==> config.mk <==
export PLATFORM = ihp-sg13g2
export DESIGN_NAME = tab_hash_sequencer_flat
export DESIGN_NICKNAME = d
export VERILOG_FILES = /design/src/rtl/tab_hash_sequencer_pkg.sv /design/src/rtl/tab_hash_sequencer_if.sv /design/src/rtl/tab_hash_sequencer_rr_arbiter2.sv /design/src/rtl/tab_hash_sequencer.sv /design/src/flat_wrapper.sv
export SDC_FILE = /design/constraint.sdc
export NUM_CORES = 1
export LEC_CHECK = 0
export BUFFER_PORTS_ARGS = -buffer_cell sg13g2_buf_2
export CORE_MARGIN = 17
export CORE_UTILIZATION = 49
export DETAILED_ROUTE_END_ITERATION = 10
export PLACE_DENSITY = 0.83
export RECOVER_POWER = 50
export SLEW_MARGIN = 20
export SYNTH_ARGS = -nofsm -noshare
export SYNTH_HDL_FRONTEND = slang
export SYNTH_SLANG_ARGS = --single-unit
==> constraint.sdc <==
create_clock -name clk -period 1.1 [get_ports clk]
set_input_delay 0.165 -clock clk [delete_from_list [all_inputs] [get_ports clk]]
set_output_delay 0.165 -clock clk [all_outputs]
set_load 0.01 [all_outputs]
==> src/rtl/tab_hash_sequencer_pkg.sv <==
// Shared types and sizing helpers for the tabulation-hash sequencer.
package tab_hash_pkg;

  typedef enum logic [1:0] {
    IDLE   = 2'd0,
    LOOKUP = 2'd1,
    RESP   = 2'd2
  } state_t;

  localparam int CHUNK_BITS_DFLT = 8;

  // Table address is {sub-table select, chunk value}.
  function automatic int addr_width(input int key_bytes, input int chunk_bits);
    return $clog2(key_bytes) + chunk_bits;
  endfunction

endpackage

==> src/rtl/tab_hash_sequencer_if.sv <==
// Request, table-lookup and response bundle of the tabulation-hash sequencer.
interface tab_hash_sequencer_if
  import tab_hash_pkg::*;
#(
  parameter int KEY_BYTES  = 4,
  parameter int DBITS      = 32,
  parameter int CHUNK_BITS = CHUNK_BITS_DFLT
);

  localparam int AW = addr_width(KEY_BYTES, CHUNK_BITS);

  logic [1:0]                       req_valid;
  logic [1:0]                       req_ready;
  logic [2*KEY_BYTES*CHUNK_BITS-1:0] req_key;
  logic                             tbl_rd_en;
  logic [AW-1:0]                    tbl_addr;
  logic [DBITS-1:0]                 tbl_data;
  logic                             rsp_valid;
  logic                             rsp_ready;
  logic [DBITS-1:0]                 rsp_hash;
  logic                             rsp_id;

  modport master (
    input  req_valid, req_key, tbl_data, rsp_ready,
    output req_ready, tbl_rd_en, tbl_addr, rsp_valid, rsp_hash, rsp_id
  );

  modport slave (
    output req_valid, req_key, tbl_data, rsp_ready,
    input  req_ready, tbl_rd_en, tbl_addr, rsp_valid, rsp_hash, rsp_id
  );

endinterface

==> src/rtl/tab_hash_sequencer_rr_arbiter2.sv <==
// Two-way round-robin arbiter, one-hot grant, zero latency; the pointer only
// moves on an accepted grant so a stalled winner keeps its turn.
module rr_arbiter2 (
  input  logic       clk,
  input  logic       rst_n,
  input  logic [1:0] i_req,
  input  logic       i_accept,
  output logic [1:0] o_grant
);

  // 0: requester 0 has priority, 1: requester 1 has priority
  logic r_prio;

  always_comb begin
    o_grant = i_req;
    if (i_req == 2'b11) begin
      o_grant = r_prio ? 2'b10 : 2'b01;
    end
  end

  always_ff @(posedge clk or negedge rst_n) begin
    if (!rst_n) begin
      r_prio <= 1'b0;
    end else if (i_accept) begin
      r_prio <= o_grant[0];
    end
  end

endmodule

==> src/rtl/tab_hash_sequencer.sv <==
// Tabulation hash over KEY_BYTES chunk lookups; response KEY_BYTES edges after
// accept, held until rsp_ready; no new key is accepted until the response drains.
module tab_hash_sequencer
  import tab_hash_pkg::*;
#(
  parameter int KEY_BYTES  = 4,
  parameter int DBITS      = 32,
  parameter int CHUNK_BITS = CHUNK_BITS_DFLT
) (
  input  logic                 clk,
  input  logic                 rst_n,
  tab_hash_sequencer_if.master bus,
  output logic                 busy,
  output logic [15:0]          hash_count
);

  localparam int IW = $clog2(KEY_BYTES);
  localparam int KW = KEY_BYTES * CHUNK_BITS;

  state_t                r_state;
  state_t                w_next;
  logic [1:0]            w_grant;
  logic                  w_accept;
  logic                  w_gid;
  logic                  w_last;
  logic [CHUNK_BITS-1:0] w_chunk;
  logic [DBITS-1:0]      w_acc_nxt;

  logic [KW-1:0]         r_key;
  logic                  r_id;
  logic [IW-1:0]         r_idx;
  logic [DBITS-1:0]      r_acc;
  logic [DBITS-1:0]      r_hash;
  logic                  r_rsp_vld;
  logic [15:0]           r_count;

  rr_arbiter2 u_arb (
    .clk      (clk),
    .rst_n    (rst_n),
    .i_req    (bus.req_valid),
    .i_accept (w_accept),
    .o_grant  (w_grant)
  );

  // rst_n gates the accept so req_ready drops the instant reset asserts.
  assign w_accept  = rst_n && (r_state == IDLE) && (|(w_grant & bus.req_valid));
  assign w_gid     = w_grant[1];
  assign w_last    = (r_idx == IW'(KEY_BYTES - 1));
  assign w_chunk   = r_key[r_idx*CHUNK_BITS +: CHUNK_BITS];
  assign w_acc_nxt = r_acc ^ bus.tbl_data;

  always_ff @(posedge clk or negedge rst_n) begin
    if (!rst_n) begin
      r_state <= IDLE;
    end else begin
      r_state <= w_next;
    end
  end

  always_comb begin
    w_next        = r_state;
    bus.req_ready = '0;
    bus.tbl_rd_en = 1'b0;
    bus.tbl_addr  = '0;
    case (r_state)
      IDLE: begin
        if (w_accept) begin
          bus.req_ready = w_grant;
          w_next        = LOOKUP;
        end
      end
      LOOKUP: begin
        bus.tbl_rd_en = 1'b1;
        bus.tbl_addr  = {r_idx, w_chunk};
        if (w_last) begin
          w_next = RESP;
        end
      end
      RESP: begin
        if (bus.rsp_ready) begin
          w_next = IDLE;
        end
      end
      default: w_next = IDLE;
    endcase
  end

  always_ff @(posedge clk or negedge rst_n) begin
    if (!rst_n) begin
      r_key     <= '0;
      r_id      <= 1'b0;
      r_idx     <= '0;
      r_acc     <= '0;
      r_hash    <= '0;
      r_rsp_vld <= 1'b0;
      r_count   <= '0;
    end else begin
      case (r_state)
        IDLE: begin
          if (w_accept) begin
            r_key <= bus.req_key[w_gid*KW +: KW];
            r_id  <= w_gid;
            r_acc <= '0;
            r_idx <= '0;
          end
        end
        LOOKUP: begin
          r_acc <= w_acc_nxt;
          r_idx <= r_idx + 1'b1;
          if (w_last) begin
            r_hash    <= w_acc_nxt;
            r_rsp_vld <= 1'b1;
          end
        end
        RESP: begin
          if (bus.rsp_ready) begin
            r_rsp_vld <= 1'b0;
            r_count   <= r_count + 16'd1;
          end
        end
        default: ;
      endcase
    end
  end

  assign bus.rsp_valid = r_rsp_vld;
  assign bus.rsp_hash  = r_hash;
  assign bus.rsp_id    = r_id;
  assign busy          = (r_state != IDLE);
  assign hash_count    = r_count;

endmodule

==> src/flat_wrapper.sv <==
// flat-port wrapper written by rule: the top's interface ports become plain ports
module tab_hash_sequencer_flat import tab_hash_pkg::*;
#(
  parameter int KEY_BYTES  = 4,
  parameter int DBITS      = 32,
  parameter int CHUNK_BITS = CHUNK_BITS_DFLT
)
  (clk, rst_n, busy, hash_count, bus_req_valid, bus_req_key, bus_tbl_data, bus_rsp_ready, bus_req_ready, bus_tbl_rd_en, bus_tbl_addr, bus_rsp_valid, bus_rsp_hash, bus_rsp_id);
  tab_hash_sequencer_if #(.KEY_BYTES(KEY_BYTES), .DBITS(DBITS), .CHUNK_BITS(CHUNK_BITS)) bus_i ();
  input  logic clk;
  input  logic rst_n;
  output logic busy;
  output logic [15:0] hash_count;
  input wire logic [$bits(bus_i.req_valid)-1:0] bus_req_valid;
  input wire logic [$bits(bus_i.req_key)-1:0] bus_req_key;
  input wire logic [$bits(bus_i.tbl_data)-1:0] bus_tbl_data;
  input wire logic [$bits(bus_i.rsp_ready)-1:0] bus_rsp_ready;
  output wire logic [$bits(bus_i.req_ready)-1:0] bus_req_ready;
  output wire logic [$bits(bus_i.tbl_rd_en)-1:0] bus_tbl_rd_en;
  output wire logic [$bits(bus_i.tbl_addr)-1:0] bus_tbl_addr;
  output wire logic [$bits(bus_i.rsp_valid)-1:0] bus_rsp_valid;
  output wire logic [$bits(bus_i.rsp_hash)-1:0] bus_rsp_hash;
  output wire logic [$bits(bus_i.rsp_id)-1:0] bus_rsp_id;
  assign bus_i.req_valid = bus_req_valid;
  assign bus_i.req_key = bus_req_key;
  assign bus_i.tbl_data = bus_tbl_data;
  assign bus_i.rsp_ready = bus_rsp_ready;
  assign bus_req_ready = bus_i.req_ready;
  assign bus_tbl_rd_en = bus_i.tbl_rd_en;
  assign bus_tbl_addr = bus_i.tbl_addr;
  assign bus_rsp_valid = bus_i.rsp_valid;
  assign bus_rsp_hash = bus_i.rsp_hash;
  assign bus_rsp_id = bus_i.rsp_id;
  tab_hash_sequencer #(.KEY_BYTES(KEY_BYTES), .DBITS(DBITS), .CHUNK_BITS(CHUNK_BITS)) u_core (.clk(clk), .rst_n(rst_n), .bus(bus_i), .busy(busy), .hash_count(hash_count));
endmodule
# Yosys cells after proc, flatten, opt, wreduce, memory -nomap -nowiden
# Cells that the tools add are included.
# Widths: inputs -> output; s select.
[word_totals]
regBits = 119
input_bits = 101
out_inout_bits = 64
wordCells = 52
[op_classes]
n_addsub = 2
n_eq_ne = 7
n_shift = 2
muxes = 17
bitwise_logic = 2
reduce_logical = 13
[ops]
columns = ["cell", "count"]
rows = [
  ["$pmux 32 s2", 1],
  ["$shiftx 64x7->32", 1],
  ["$mux 32", 1],
  ["$shiftx 32x6->8", 1],
  ["$xor 32x32->32", 1],
  ["$add 16x1->16 const B", 1],
  ["$mux 2", 8],
  ["$mux 10", 1],
  ["$reduce_and 2->1", 4],
  ["$eq 2x2->1 const B", 3],
  ["$pmux 2 s3", 1],
  ["$reduce_and 3->1", 2],
  ["$reduce_bool 2->1", 3],
  ["$ne 2x2->1 const B", 2],
  ["$pmux 2 s2", 1],
  ["$mux 1", 3],
  ["$add 2x1->2 const B", 1],
  ["$and 2x2->2", 1],
  ["$eq 2x1->1 const B", 1],
  ["$logic_and 1x1->1", 2],
  ["$logic_not 2->1", 1],
  ["$ne 2x1->1 const B", 1],
  ["$pmux 1 s2", 1],
  ["$reduce_or 2->1", 1],
]

# Logic depth before layout (Yosys ltp)
# Gate-level depths: netlist of the first run.
[logic_depth]
depth_word = 7
depth_mapped = 8

# By module
# A second synthesis of the first run with hierarchy kept.
[unflattened]
hier_cells = 595
hier_area_um2 = 10935.4
[by_module_without_submodules]
columns = ["mod", "n_inst", "cells_each", "area_each_um2"]
rows = [
  ["tab_hash_sequencer", 1, 587, 10824.7],
  ["rr_arbiter2", 1, 8, 110.7],
]

# Worst setup path before layout of the first run
# OpenSTA, ideal clock, no wires.
[synth_path]
path_type = "register to register"
start = "reg u_core.r_state[0]"
end = "reg u_core.r_count[15] (netlist: u_core.hash_count[15])"
setup_ps = 123
arrival_time_ps = 957
required_ps = 977
path_slack_ps = 20
path_stages_with_launch = 7
path_buffers = 2
synth_period_minus_slack_ps = 1080
cell_sequence = "dfrbpq_1 buf_16 nand3b_1 buf_4 nor4_2 nand4_1 xnor2_1"
[synth_between]
elab_chain_cells = 2
[synth_lines]
columns = ["element", "line", "source"]
rows = [
  ["from (decl)", "tab_hash_sequencer.sv:20", "state_t r_state;"],
  ["from (signal assigned)", "tab_hash_sequencer.sv:56", "r_state <= w_next;"],
  ["$eq 2x2->1", "tab_hash_sequencer.sv:98", "case (r_state)"],
  ["$reduce_and 2->1 (no source line)", "--", ""],
  ["to (signal assigned)", "tab_hash_sequencer.sv:118", "r_count <= r_count + 16'd1;"],
  ["to (decl)", "tab_hash_sequencer.sv:35", "logic [15:0] r_count;"],
]
# No other way between the ends.
# A chain may end at the register's enable or synchronous reset.

# Final worst setup path of the first run
[layout_path]
start = "reg u_core.r_state[0]"
end = "out bus_req_ready[1]"
[layout_between]
elab_chain_cells = 5
[layout_lines]
columns = ["element", "line", "source"]
rows = [
  ["$logic_not 2->1 (*)", "tab_hash_sequencer.sv:46, tab_hash_sequencer.sv:65", ""],
  ["$logic_and 1x1->1 (2 in a row)", "tab_hash_sequencer.sv:46", "assign w_accept = rst_n && (r_state == IDLE) && (|(w_grant & bus.req_valid));"],
  ["$mux 2", "tab_hash_sequencer.sv:67", "if (w_accept) begin"],
  ["$mux 2 (*)", "tab_hash_sequencer.sv:65", "case (r_state)"],
  ["to (decl)", "flat_wrapper.sv:18", "output wire logic [$bits(bus_i.req_ready)-1:0] bus_req_ready;"],
]
# Every way passes the cells marked *; elsewhere a longest branch is shown, timed or not.

==> impl_metrics.tcl, run 1 <==
set metrics [dict create \
    layout-drive-gt1-share_pct 33.81 \
    nNetsFinal 999 \
    finalHoldViolations 0 \
    final_core_util_pct 72.98 \
    finalWorstSetupSlack_ns -0.1717 \
    worstHoldPathCells 3 \
    htree_levels 5 \
    synthCells 590 \
    antenna_found_initial 0 \
    synth_comb_area_leader "multiplexers" \
    synth_ff_type "dfrbpq_1" \
    min_delay_worst_endpoint "u_core.bus.rsp_hash[7]" \
    ys_ff_latch 119 \
    initial_core_util_pct 51.03 \
    fin_tns_setup_ns -3.631 \
    ff2ff_setup_slack_ns -0.07 \
    ys_warn_count 1 \
    drv_slew 0 \
    fill_cells 854 \
    stdcell_area_um2 15600 \
    syn_nets 691 \
    grt_max_degree 17 \
    peakVddDrop_v 0.01180 \
    grt_pass1_vias 5432 \
    portBuffers 164 \
    ios 165 \
    synth_compound_area_share_pct 9.050 \
    rsz0062_at_grt "true" \
    numCtsBuffers 49 \
    period_share_pct 115.6 \
    grt_pass1_wl_um 36960 \
    grt_usage_pct 9.470 \
    power_leakage_nw 528.6 \
    avgSynthCellArea_um2 18.49 \
    outcome "complete, but fails checks" \
    antenna_cells 0 \
    whs_ns 0.02721 \
    min_period_ns 1.272 \
    synthTopCellsByArea "dfrbpq_1 53%, mux2_1 11%, o21ai_1 6.0%, xnor2_1 5.7%, nor2_1 4.6%" \
    cts_max_path_buffers 3 \
    cts_root_buffer "buf_8" \
    cp_max_fo 4 \
    antenna_left 0 \
    core_um2 21370 \
    min_from "bus_tbl_data[7]" \
    gp_congestion 0.6034 \
    final_common_cell "buf_2" \
    muxShareOfSynthArea_pct 13.44 \
    fmax_mhz 786.4 \
    drtIter0Drc 285 \
    critical_path_class "flop to primary output" \
    wl_per_cell_um 27.25 \
    path_cells "buf_2 -> nor2_2 -> buf_1 -> nand2_2 -> nor2_2 -> buf_2" \
    die_w_um 183.2 \
    regToRegStartpoint "u_core.r_state[0]" \
    clock_latency_ns 0.36 \
    yosys.area.top_type "dfrbpq_1" \
    synth-simple-area-share_pct 10.73 \
    relSlewSlack_pct 90.70 \
    rows 38 \
    mostFrequentLayoutCells "177 x buf_2, 115 x dfrbpq_1, 77 x inv_1" \
    taps 0 \
    end_kind "primary output" \
    r2r-end "u_core.u_arb.r_prio" \
    placed_area_um2 12830 \
    synth-seq-area-share_pct 53.45 \
    fp.dieArea_um2 33560 \
    syn-cell-area_um2 10910 \
    rr_worst_depth 11 \
    wirelength_um 24670 \
    synth.distinct_cells 27 \
    cts_tree "built" \
    overflow 0 \
    slowest_stage "dfrbpq_2" \
    synth_top_area_share_pct 53.45 \
    max_stage_delay_ns 0.19 \
    drc 0 \
    cp.arrival_ns 1.11 \
    area_growth_syn_to_layout_pct 43.02 \
    drv_fanout 1 \
    violations "max-fanout violations, negative setup slack" \
    die_y_um 183.2 \
    vias_per_cell 5.730 \
    drt_first_pass_iters 4 \
    hp-class "input port to flop" \
    vias 5186 \
    max_cap_viol_count 0 \
    start_kind "flop" \
    cts.sinks 119 \
    synth_xor_xnor_area_share_pct 6.388 \
    worst_slew_pin_slew_ns 0.2333 \
    hpwl_um 17790 \
    path_clk_slew_ns 0.02 \
    skew_ns 0.01069 \
    cp_data_required_time_ns 0.94 \
    setup_violations 84 \
    power_density_nw_per_um2 1390 \
]
what timing repair did:
item                       4_1_cts  5_1_grt
hold buffers                     1        0
pin swaps                        4       17
cloned                           0        0
setup buffers                   22       25
setup endpoints to repair       25      111
resized for setup               29       92
hold endpoints to repair         1        0
per-stage QoR:
stage / worst slack [ns] / std cells / total power, W
3_3_place_gp: -0.02917 / 804 / 0.01389
6_report: -0.1717 / 905 / 0.02168
2_1_floorplan: 0.02034 / 590 / 0.01222
3_5_place_dp: -0.06250 / 804 / 0.01418
4_1_cts: -0.1587 / 883 / 0.02058
5_1_grt: -0.2450 / 905 / 0.02265
synth_stat cells, types with 9 or more instances:
| library cell | n |
|---|---|
| a21oi_1 | 34 |
| and2_1 | 9 |
| buf_1 | 11 |
| buf_2 | 12 |
| dfrbpq_1 | 119 |
| inv_1 | 69 |
| mux2_1 | 64 |
| nand2_1 | 9 |
| nor2_1 | 69 |
| nor3_1 | 35 |
| o21ai_1 | 72 |
| xnor2_1 | 43 |
critical path, delay by kind of cell, from the launching register on:
family | cells | cell delay (ns)
buf+inv | 3 | 0.30
simple gates | 3 | 0.26
flops | 1 | 0.19
kinds of logic (layout without fill, tap and decap cells):
group,count (synthesis),count (layout)
XOR/XNOR,48,48
multiplexers,72,72
AND/OR/NAND/NOR,139,139
buffers and inverters,104,419
flip-flops,119,119
AO/OA/AOI/OAI,108,108
layout make-up:
class | count | area, um2 | area share (%)
clock inverter | 9 | 48.99 | 0.3141
multi-input combinational | 367 | 4433 | 28.42
inverter | 72 | 410.1 | 2.629
clock buffer | 49 | 1504 | 9.643
timing repair buffer | 289 | 3366 | 21.58
sequential | 119 | 5837 | 37.42
layer usage:
metal	vias up	track usage, %	part of all wire, %	wire [um]
Metal5	-	0	0	0
Metal4	0	0.03997	2.7	671
Metal3	126	15.14	43	10670
Metal2	2357	23.62	54	13330
Metal1	2703	-	-	-
registers in the layout, summed over array words and instances, names as in the netlist:
name                  count
u_core.r_idx              2
u_core.bus.rsp_id         1
u_core.u_arb.r_prio       1
u_core.bus.rsp_valid      1
u_core.hash_count        16
u_core.r_key             32
u_core.r_acc             32
u_core.r_state            2
u_core.bus.rsp_hash      32
power by group:
group | internal, W | switching [W]
Clock | 0.00432 | 0.00170
Combinational | 0.00371 | 0.00286
Sequential | 0.00830 | 0.000787
Total | 0.0163 | 0.00534
worst max-delay path by stage:
| stage | to | from | depth (start not counted) |
|---|---|---|---|
| floorplan | u_core.hash_count[15] | u_core.r_state[0] | 6 |
| global placement | u_core.r_key[21] | bus_req_valid[0] | 7 |
| detailed placement | u_core.r_key[14] | bus_req_valid[0] | 7 |
| CTS | bus_tbl_addr[4] | u_core.r_state[1] | 6 |
| global route | bus_req_ready[0] | u_core.r_state[1] | 5 |
| finish | bus_req_ready[1] | u_core.r_state[0] | 6 |
Note: power is estimated with default switching activity, not from simulation.
==> run 2: changes to the inputs <==
--- a/config.mk
+++ b/config.mk
@@ -6,7 +6,6 @@
 export NUM_CORES = 1
 export LEC_CHECK = 0
 export BUFFER_PORTS_ARGS = -buffer_cell sg13g2_buf_2
-export CORE_MARGIN = 17
 export CORE_UTILIZATION = 49
 export DETAILED_ROUTE_END_ITERATION = 10
 export PLACE_DENSITY = 0.83
==> impl_metrics.tcl, run 2 (synthesis gave the netlist of run 1 again) <==
set metrics [dict create \
    wl_metal2_um 13720 \
    multi_input_area_um2 4594 \
    period_share_pct 113.4 \
    critical_path_class "flop to primary output" \
    hpwl_um 17290 \
    drc 0 \
    start_kind "flop" \
    power_density_nw_per_um2 1384 \
    wl_metal4_um 755 \
    cp_data_required_time_ns 0.94 \
    outcome "complete, but fails checks" \
    path_clk_slew_ns 0.03 \
    end_kind "primary output" \
    cp.arrival_ns 1.08 \
    htree_levels 5 \
    regToRegStartpoint "u_core.r_state[0]" \
    grt_pass1_wl_um 36710 \
    drtIter0Drc 351 \
    swShare_pct 25.11 \
    antenna_left 0 \
    vias 5227 \
    cts_root_buffer "buf_8" \
    cts_max_path_buffers 3 \
    relSlewSlack_pct 90.12 \
    peakVddDrop_v 0.01682 \
    rsz0062_at_grt "true" \
    drv_slew 0 \
    power_leakage_nw 552.0 \
    min_period_ns 1.247 \
    antenna_found_initial 0 \
    numCtsBuffers 49 \
    register_area_um2 5835 \
    overflow 0 \
    core_um2 21940 \
    portBuffers 164 \
    cts.sinks 119 \
    vias_per_cell 5.738 \
    drt_first_pass_iters 4 \
    finalWorstSetupSlack_ns -0.1470 \
    layout-drive-gt1-share_pct 37.65 \
    fin_tns_setup_ns -2.169 \
    power.internal_w 0.01660 \
    max_cap_viol_count 0 \
    clock_latency_ns 0.36 \
    mostFrequentLayoutCells "172 x buf_2, 116 x dfrbpq_1, 78 x inv_1" \
    die_y_um 184.2 \
    ios 165 \
    placed_area_um2 13030 \
    cp_max_fo 4 \
    taps 0 \
    grt_pass1_vias 5346 \
    wirelength_um 25490 \
    drv_fanout 1 \
    setup_violations 44 \
    grt_usage_pct 9.413 \
    p_comb_share_pct 31.3 \
    cts_tree "built" \
    startpoint "u_core.r_state[1]" \
    nNetsFinal 1005 \
    die_w_um 184.2 \
    fmax_mhz 801.9 \
    wl_per_cell_um 27.98 \
    p_sw_w 0.005566 \
    worst_slew_pin_slew_ns 0.2478 \
    area_growth_syn_to_layout_pct 46.81 \
    fill_cells 857 \
    finalHoldViolations 0 \
    violations "max-fanout violations, negative setup slack" \
    stdcell_area_um2 16010 \
    grt_max_degree 17 \
    gp_congestion 0.5969 \
    skew_ns 0.01228 \
    fp.dieArea_um2 33930 \
    final_common_cell "buf_2" \
    rows 39 \
    clkPwrFrac_pct 27.4 \
    hp-class "input port to async pin" \
    initial_core_util_pct 49.72 \
    antenna_cells 0 \
    power_frac_seq_pct 41.3 \
    dr_wl_metal3_um 10990 \
]
run 2: cell types whose count changed in the layout (fill, tap and decap cells not counted), sizes merged:
cell	before	now
buf	337	343
run 2: final timing paths:
kind	end	slack, ns	depth (start not counted)
max	bus_req_ready[1]	-0.15	6
min	u_core.r_acc[9]	0.03	1
max reg2reg	u_core.hash_count[13]	-0.06	8
min reg2reg	u_core.hash_count[15]	0.27	1
max in group asynchronous	u_core.r_acc[21]	0.31	4
min in group clk	u_core.bus.rsp_hash[28]	0.04	3
run 2: worst max-delay path: stages (launching register included):
cell      delay (ns)
dfrbpq_2        0.20
nor2_2          0.09
buf_2           0.11
buf_1           0.08
nand2_2         0.07
nor2_2          0.08
buf_2           0.09
run 2: per-layer routing:
metal / global-route usage (%) / share of wire (%)
Metal2: 23.07 / 54
Metal3: 15.26 / 43
Metal4: 0.1325 / 3.0
Metal5: 0 / 0.10
run 2: per-stage QoR:
stage	hold slack [ns]	power (W)	instances	utilization (%)	worst slack, ns
floorplan	0.2460	0.01222	590	-	0.02034
global placement	0.2692	0.01413	814	59.39	-0.01470
detailed placement	0.2740	0.01432	814	59.39	-0.05487
CTS	0.002145	0.02098	887	68.42	-0.1406
global route	0.004795	0.02315	911	72.99	-0.2425
finish	0.03452	0.02217	911	72.99	-0.1470
run 2: cell type report:
class	count	area share, %
clock inverter	9	0.3059
clock buffer	49	9.394
multi-input combinational	367	28.69
sequential	119	36.44
inverter	72	2.550
timing repair buffer	295	22.62
run 2: repair_timing:
item | in CTS | in global routing
setup endpoints to repair | 50 | 110
setup buffers | 14 | 25
pin swaps | 16 | 19
hold buffers | 1 | 0
endpoints found under the hold margin | 1 | 0
gates cloned | 0 | 0
resized for setup | 43 | 110
run 2: power by group through the flow:
stage	clock, W	combinational (W)	sequential [W]
6_report	0.00608	0.00694	0.00915
5_1_grt	0.00637	0.00748	0.00930
4_1_cts	0.00609	0.00582	0.00907
3_5_place_dp	0	0.00524	0.00908
3_3_place_gp	0	0.00510	0.00903
2_1_floorplan	0	0.00325	0.00897
==> run 3: changes to the inputs <==
--- a/config.mk
+++ b/config.mk
@@ -6,11 +6,12 @@
 export NUM_CORES = 1
 export LEC_CHECK = 0
 export BUFFER_PORTS_ARGS = -buffer_cell sg13g2_buf_2
-export CORE_UTILIZATION = 49
+export CORE_UTILIZATION = 54
 export DETAILED_ROUTE_END_ITERATION = 10
-export PLACE_DENSITY = 0.83
+export PLACE_DENSITY = 0.87
 export RECOVER_POWER = 50
 export SLEW_MARGIN = 20
 export SYNTH_ARGS = -nofsm -noshare
 export SYNTH_HDL_FRONTEND = slang
 export SYNTH_SLANG_ARGS = --single-unit
+export TNS_END_PERCENT = 30
==> constraint.sdc (replaced) <==
create_clock -name clk -period 1.2 [get_ports clk]
set_input_delay 0.18 -clock clk [delete_from_list [all_inputs] [get_ports clk]]
set_output_delay 0.18 -clock clk [all_outputs]
set_load 0.01 [all_outputs]
==> impl_metrics.tcl, run 3 (synthesis gave the netlist of run 1 again) <==
set metrics [dict create \
    outcome "complete, but fails checks" \
    violations "max-fanout violations, negative setup slack" \
    p_total_w 0.01883 \
    portBuffers 164 \
    fill_cells 769 \
    grt_usage_pct 10.27 \
    r2r-end "u_core.hash_count[10]" \
    drt_first_pass_iters 4 \
    min_from "bus_tbl_data[26]" \
    vias 5222 \
    end_kind "primary output" \
    antenna_cells 0 \
    drc 0 \
    core_um2 19800 \
    cts_max_path_buffers 3 \
    drtIter0Drc 431 \
    wl_metal4_um 894 \
    ios 165 \
    max_stage_delay_ns 0.19 \
    die_w_um 177.1 \
    fp.dieArea_um2 31370 \
    ff2ff_setup_slack_ns -0.01 \
    mostFrequentLayoutCells "186 x buf_2, 115 x dfrbpq_1, 78 x inv_1" \
    path_buf_inv 2 \
    worstHoldPathCells 3 \
    skew_ns 0.01267 \
    grt_pass1_wl_um 36900 \
    cts_tree "built" \
    antenna_found_initial 0 \
    cp_max_fo 4 \
    rows 37 \
    overflow 0 \
    initial_core_util_pct 55.07 \
    clock_latency_ns 0.37 \
    regToRegStartpoint "u_core.r_state[0]" \
    cts_root_buffer "buf_8" \
    relSlewSlack_pct 90.25 \
    critical_path_class "flop to primary output" \
    dr_wl_metal3_um 10280 \
    numCtsBuffers 49 \
    finalHoldViolations 0 \
    fmax_mhz 788.4 \
    wl_metal2_um 13050 \
    setup_violations 11 \
    rr_worst_depth 6 \
    min_delay_worst_endpoint "u_core.bus.rsp_hash[26]" \
    max_cap_viol_count 0 \
    period_share_pct 105.7 \
    antenna_left 0 \
    grt_pass1_vias 5419 \
    taps 0 \
    cp.arrival_ns 1.09 \
    drv_fanout 1 \
    stdcell_area_um2 14610 \
    placed_area_um2 12740 \
    path_cells "buf_8 -> nor2_2 -> nand3_1 -> a21oi_1 -> buf_2" \
    final_common_cell "buf_2" \
    wl_per_cell_um 27.81 \
    grt_max_degree 17 \
    hpwl_um 18210 \
    die_y_um 177.1 \
    worst_slew_pin_slew_ns 0.2445 \
    drv_slew 0 \
    fin_tns_setup_ns -0.3352 \
    vias_per_cell 5.995 \
    power_leakage_nw 472.9 \
    wirelength_um 24220 \
    cts.sinks 119 \
    path_clk_slew_ns 0.02 \
    gp_congestion 0.5870 \
    peakVddDrop_v 0.01363 \
    hp-class "input port to flop" \
    nNetsFinal 965 \
    min_period_ns 1.268 \
    rsz0062_at_grt "true" \
    htree_levels 5 \
    finalWorstSetupSlack_ns -0.06846 \
    pre_cts_slack_ns 0.02261 \
    power_density_nw_per_um2 1288 \
    cp_top_family "simple AND/OR/NAND/NOR gates" \
    start_kind "flop" \
    cp_data_required_time_ns 1.02 \
    slowest_stage "dfrbpq_2" \
    area_growth_syn_to_layout_pct 33.97 \
    layout-drive-gt1-share_pct 31.00 \
]
-- run 3: per-stage QoR --
stage / util (%) / hold WS [ns] / std cells
after global routing: 73.78 / 0.02437 / 871
after floorplan: - / 0.2610 / 590
after global placement: 64.34 / 0.2715 / 799
final: 73.78 / 0.04631 / 871
after detailed placement: 64.34 / 0.2865 / 799
after CTS: 72.83 / 0.01917 / 862
-- run 3: layout make-up --
class | instances | area [um2] | share of cell area, %
Multi-Input combinational cell | 367 | 4340 | 29.70
Clock inverter | 9 | 48.99 | 0.3353
Inverter | 72 | 397.4 | 2.719
Timing Repair Buffer | 255 | 2484 | 17.00
Clock buffer | 49 | 1504 | 10.29
Sequential cell | 119 | 5837 | 39.95
-- run 3: how the worst max path moves through the flow --
stage	cells after the start	endpoint	slack, ns	start
2_1_floorplan	6	u_core.hash_count[15]	0.12	u_core.r_state[0]
3_3_place_gp	7	u_core.r_key[24]	0.07	bus_req_valid[0]
3_5_place_dp	7	u_core.r_acc[13]	0.02	u_core.r_state[0]
4_1_cts	4	bus_tbl_addr[1]	-0.05	u_core.r_idx[0]
5_1_grt	5	bus_req_ready[0]	-0.13	u_core.r_state[1]
6_report	5	bus_req_ready[0]	-0.07	u_core.r_state[0]
-- run 3: per-layer routing --
layer,up-vias,global-route usage (%),share of wire [%]
Metal5,-,0,0
Metal4,0,0.2745,3.7
Metal3,155,15.80,42
Metal2,2425,26.13,54
Metal1,2642,-,-
-- run 3: timing repair --
item / CTS / global route
setup buffers: 5 / 9
endpoints found under the setup margin: 12 / 69
hold buffers: 1 / 0
pin swaps: 3 / 15
endpoints found under the hold margin: 1 / 0
gates resized for setup: 13 / 26
-- run 3: worst min-delay path, stage by stage --
cell and delay [ns]:
buf_2 0.07, xnor2_1 0.07, a21oi_1 0.05
-- run 3: where the power goes --
part	internal [W]	switching [W]	total, W
Sequential	0.00761	0.000728	0.00834
Combinational	0.00259	0.00238	0.00498
Clock	0.00396	0.00155	0.00551
Total	0.0142	0.00466	0.0188
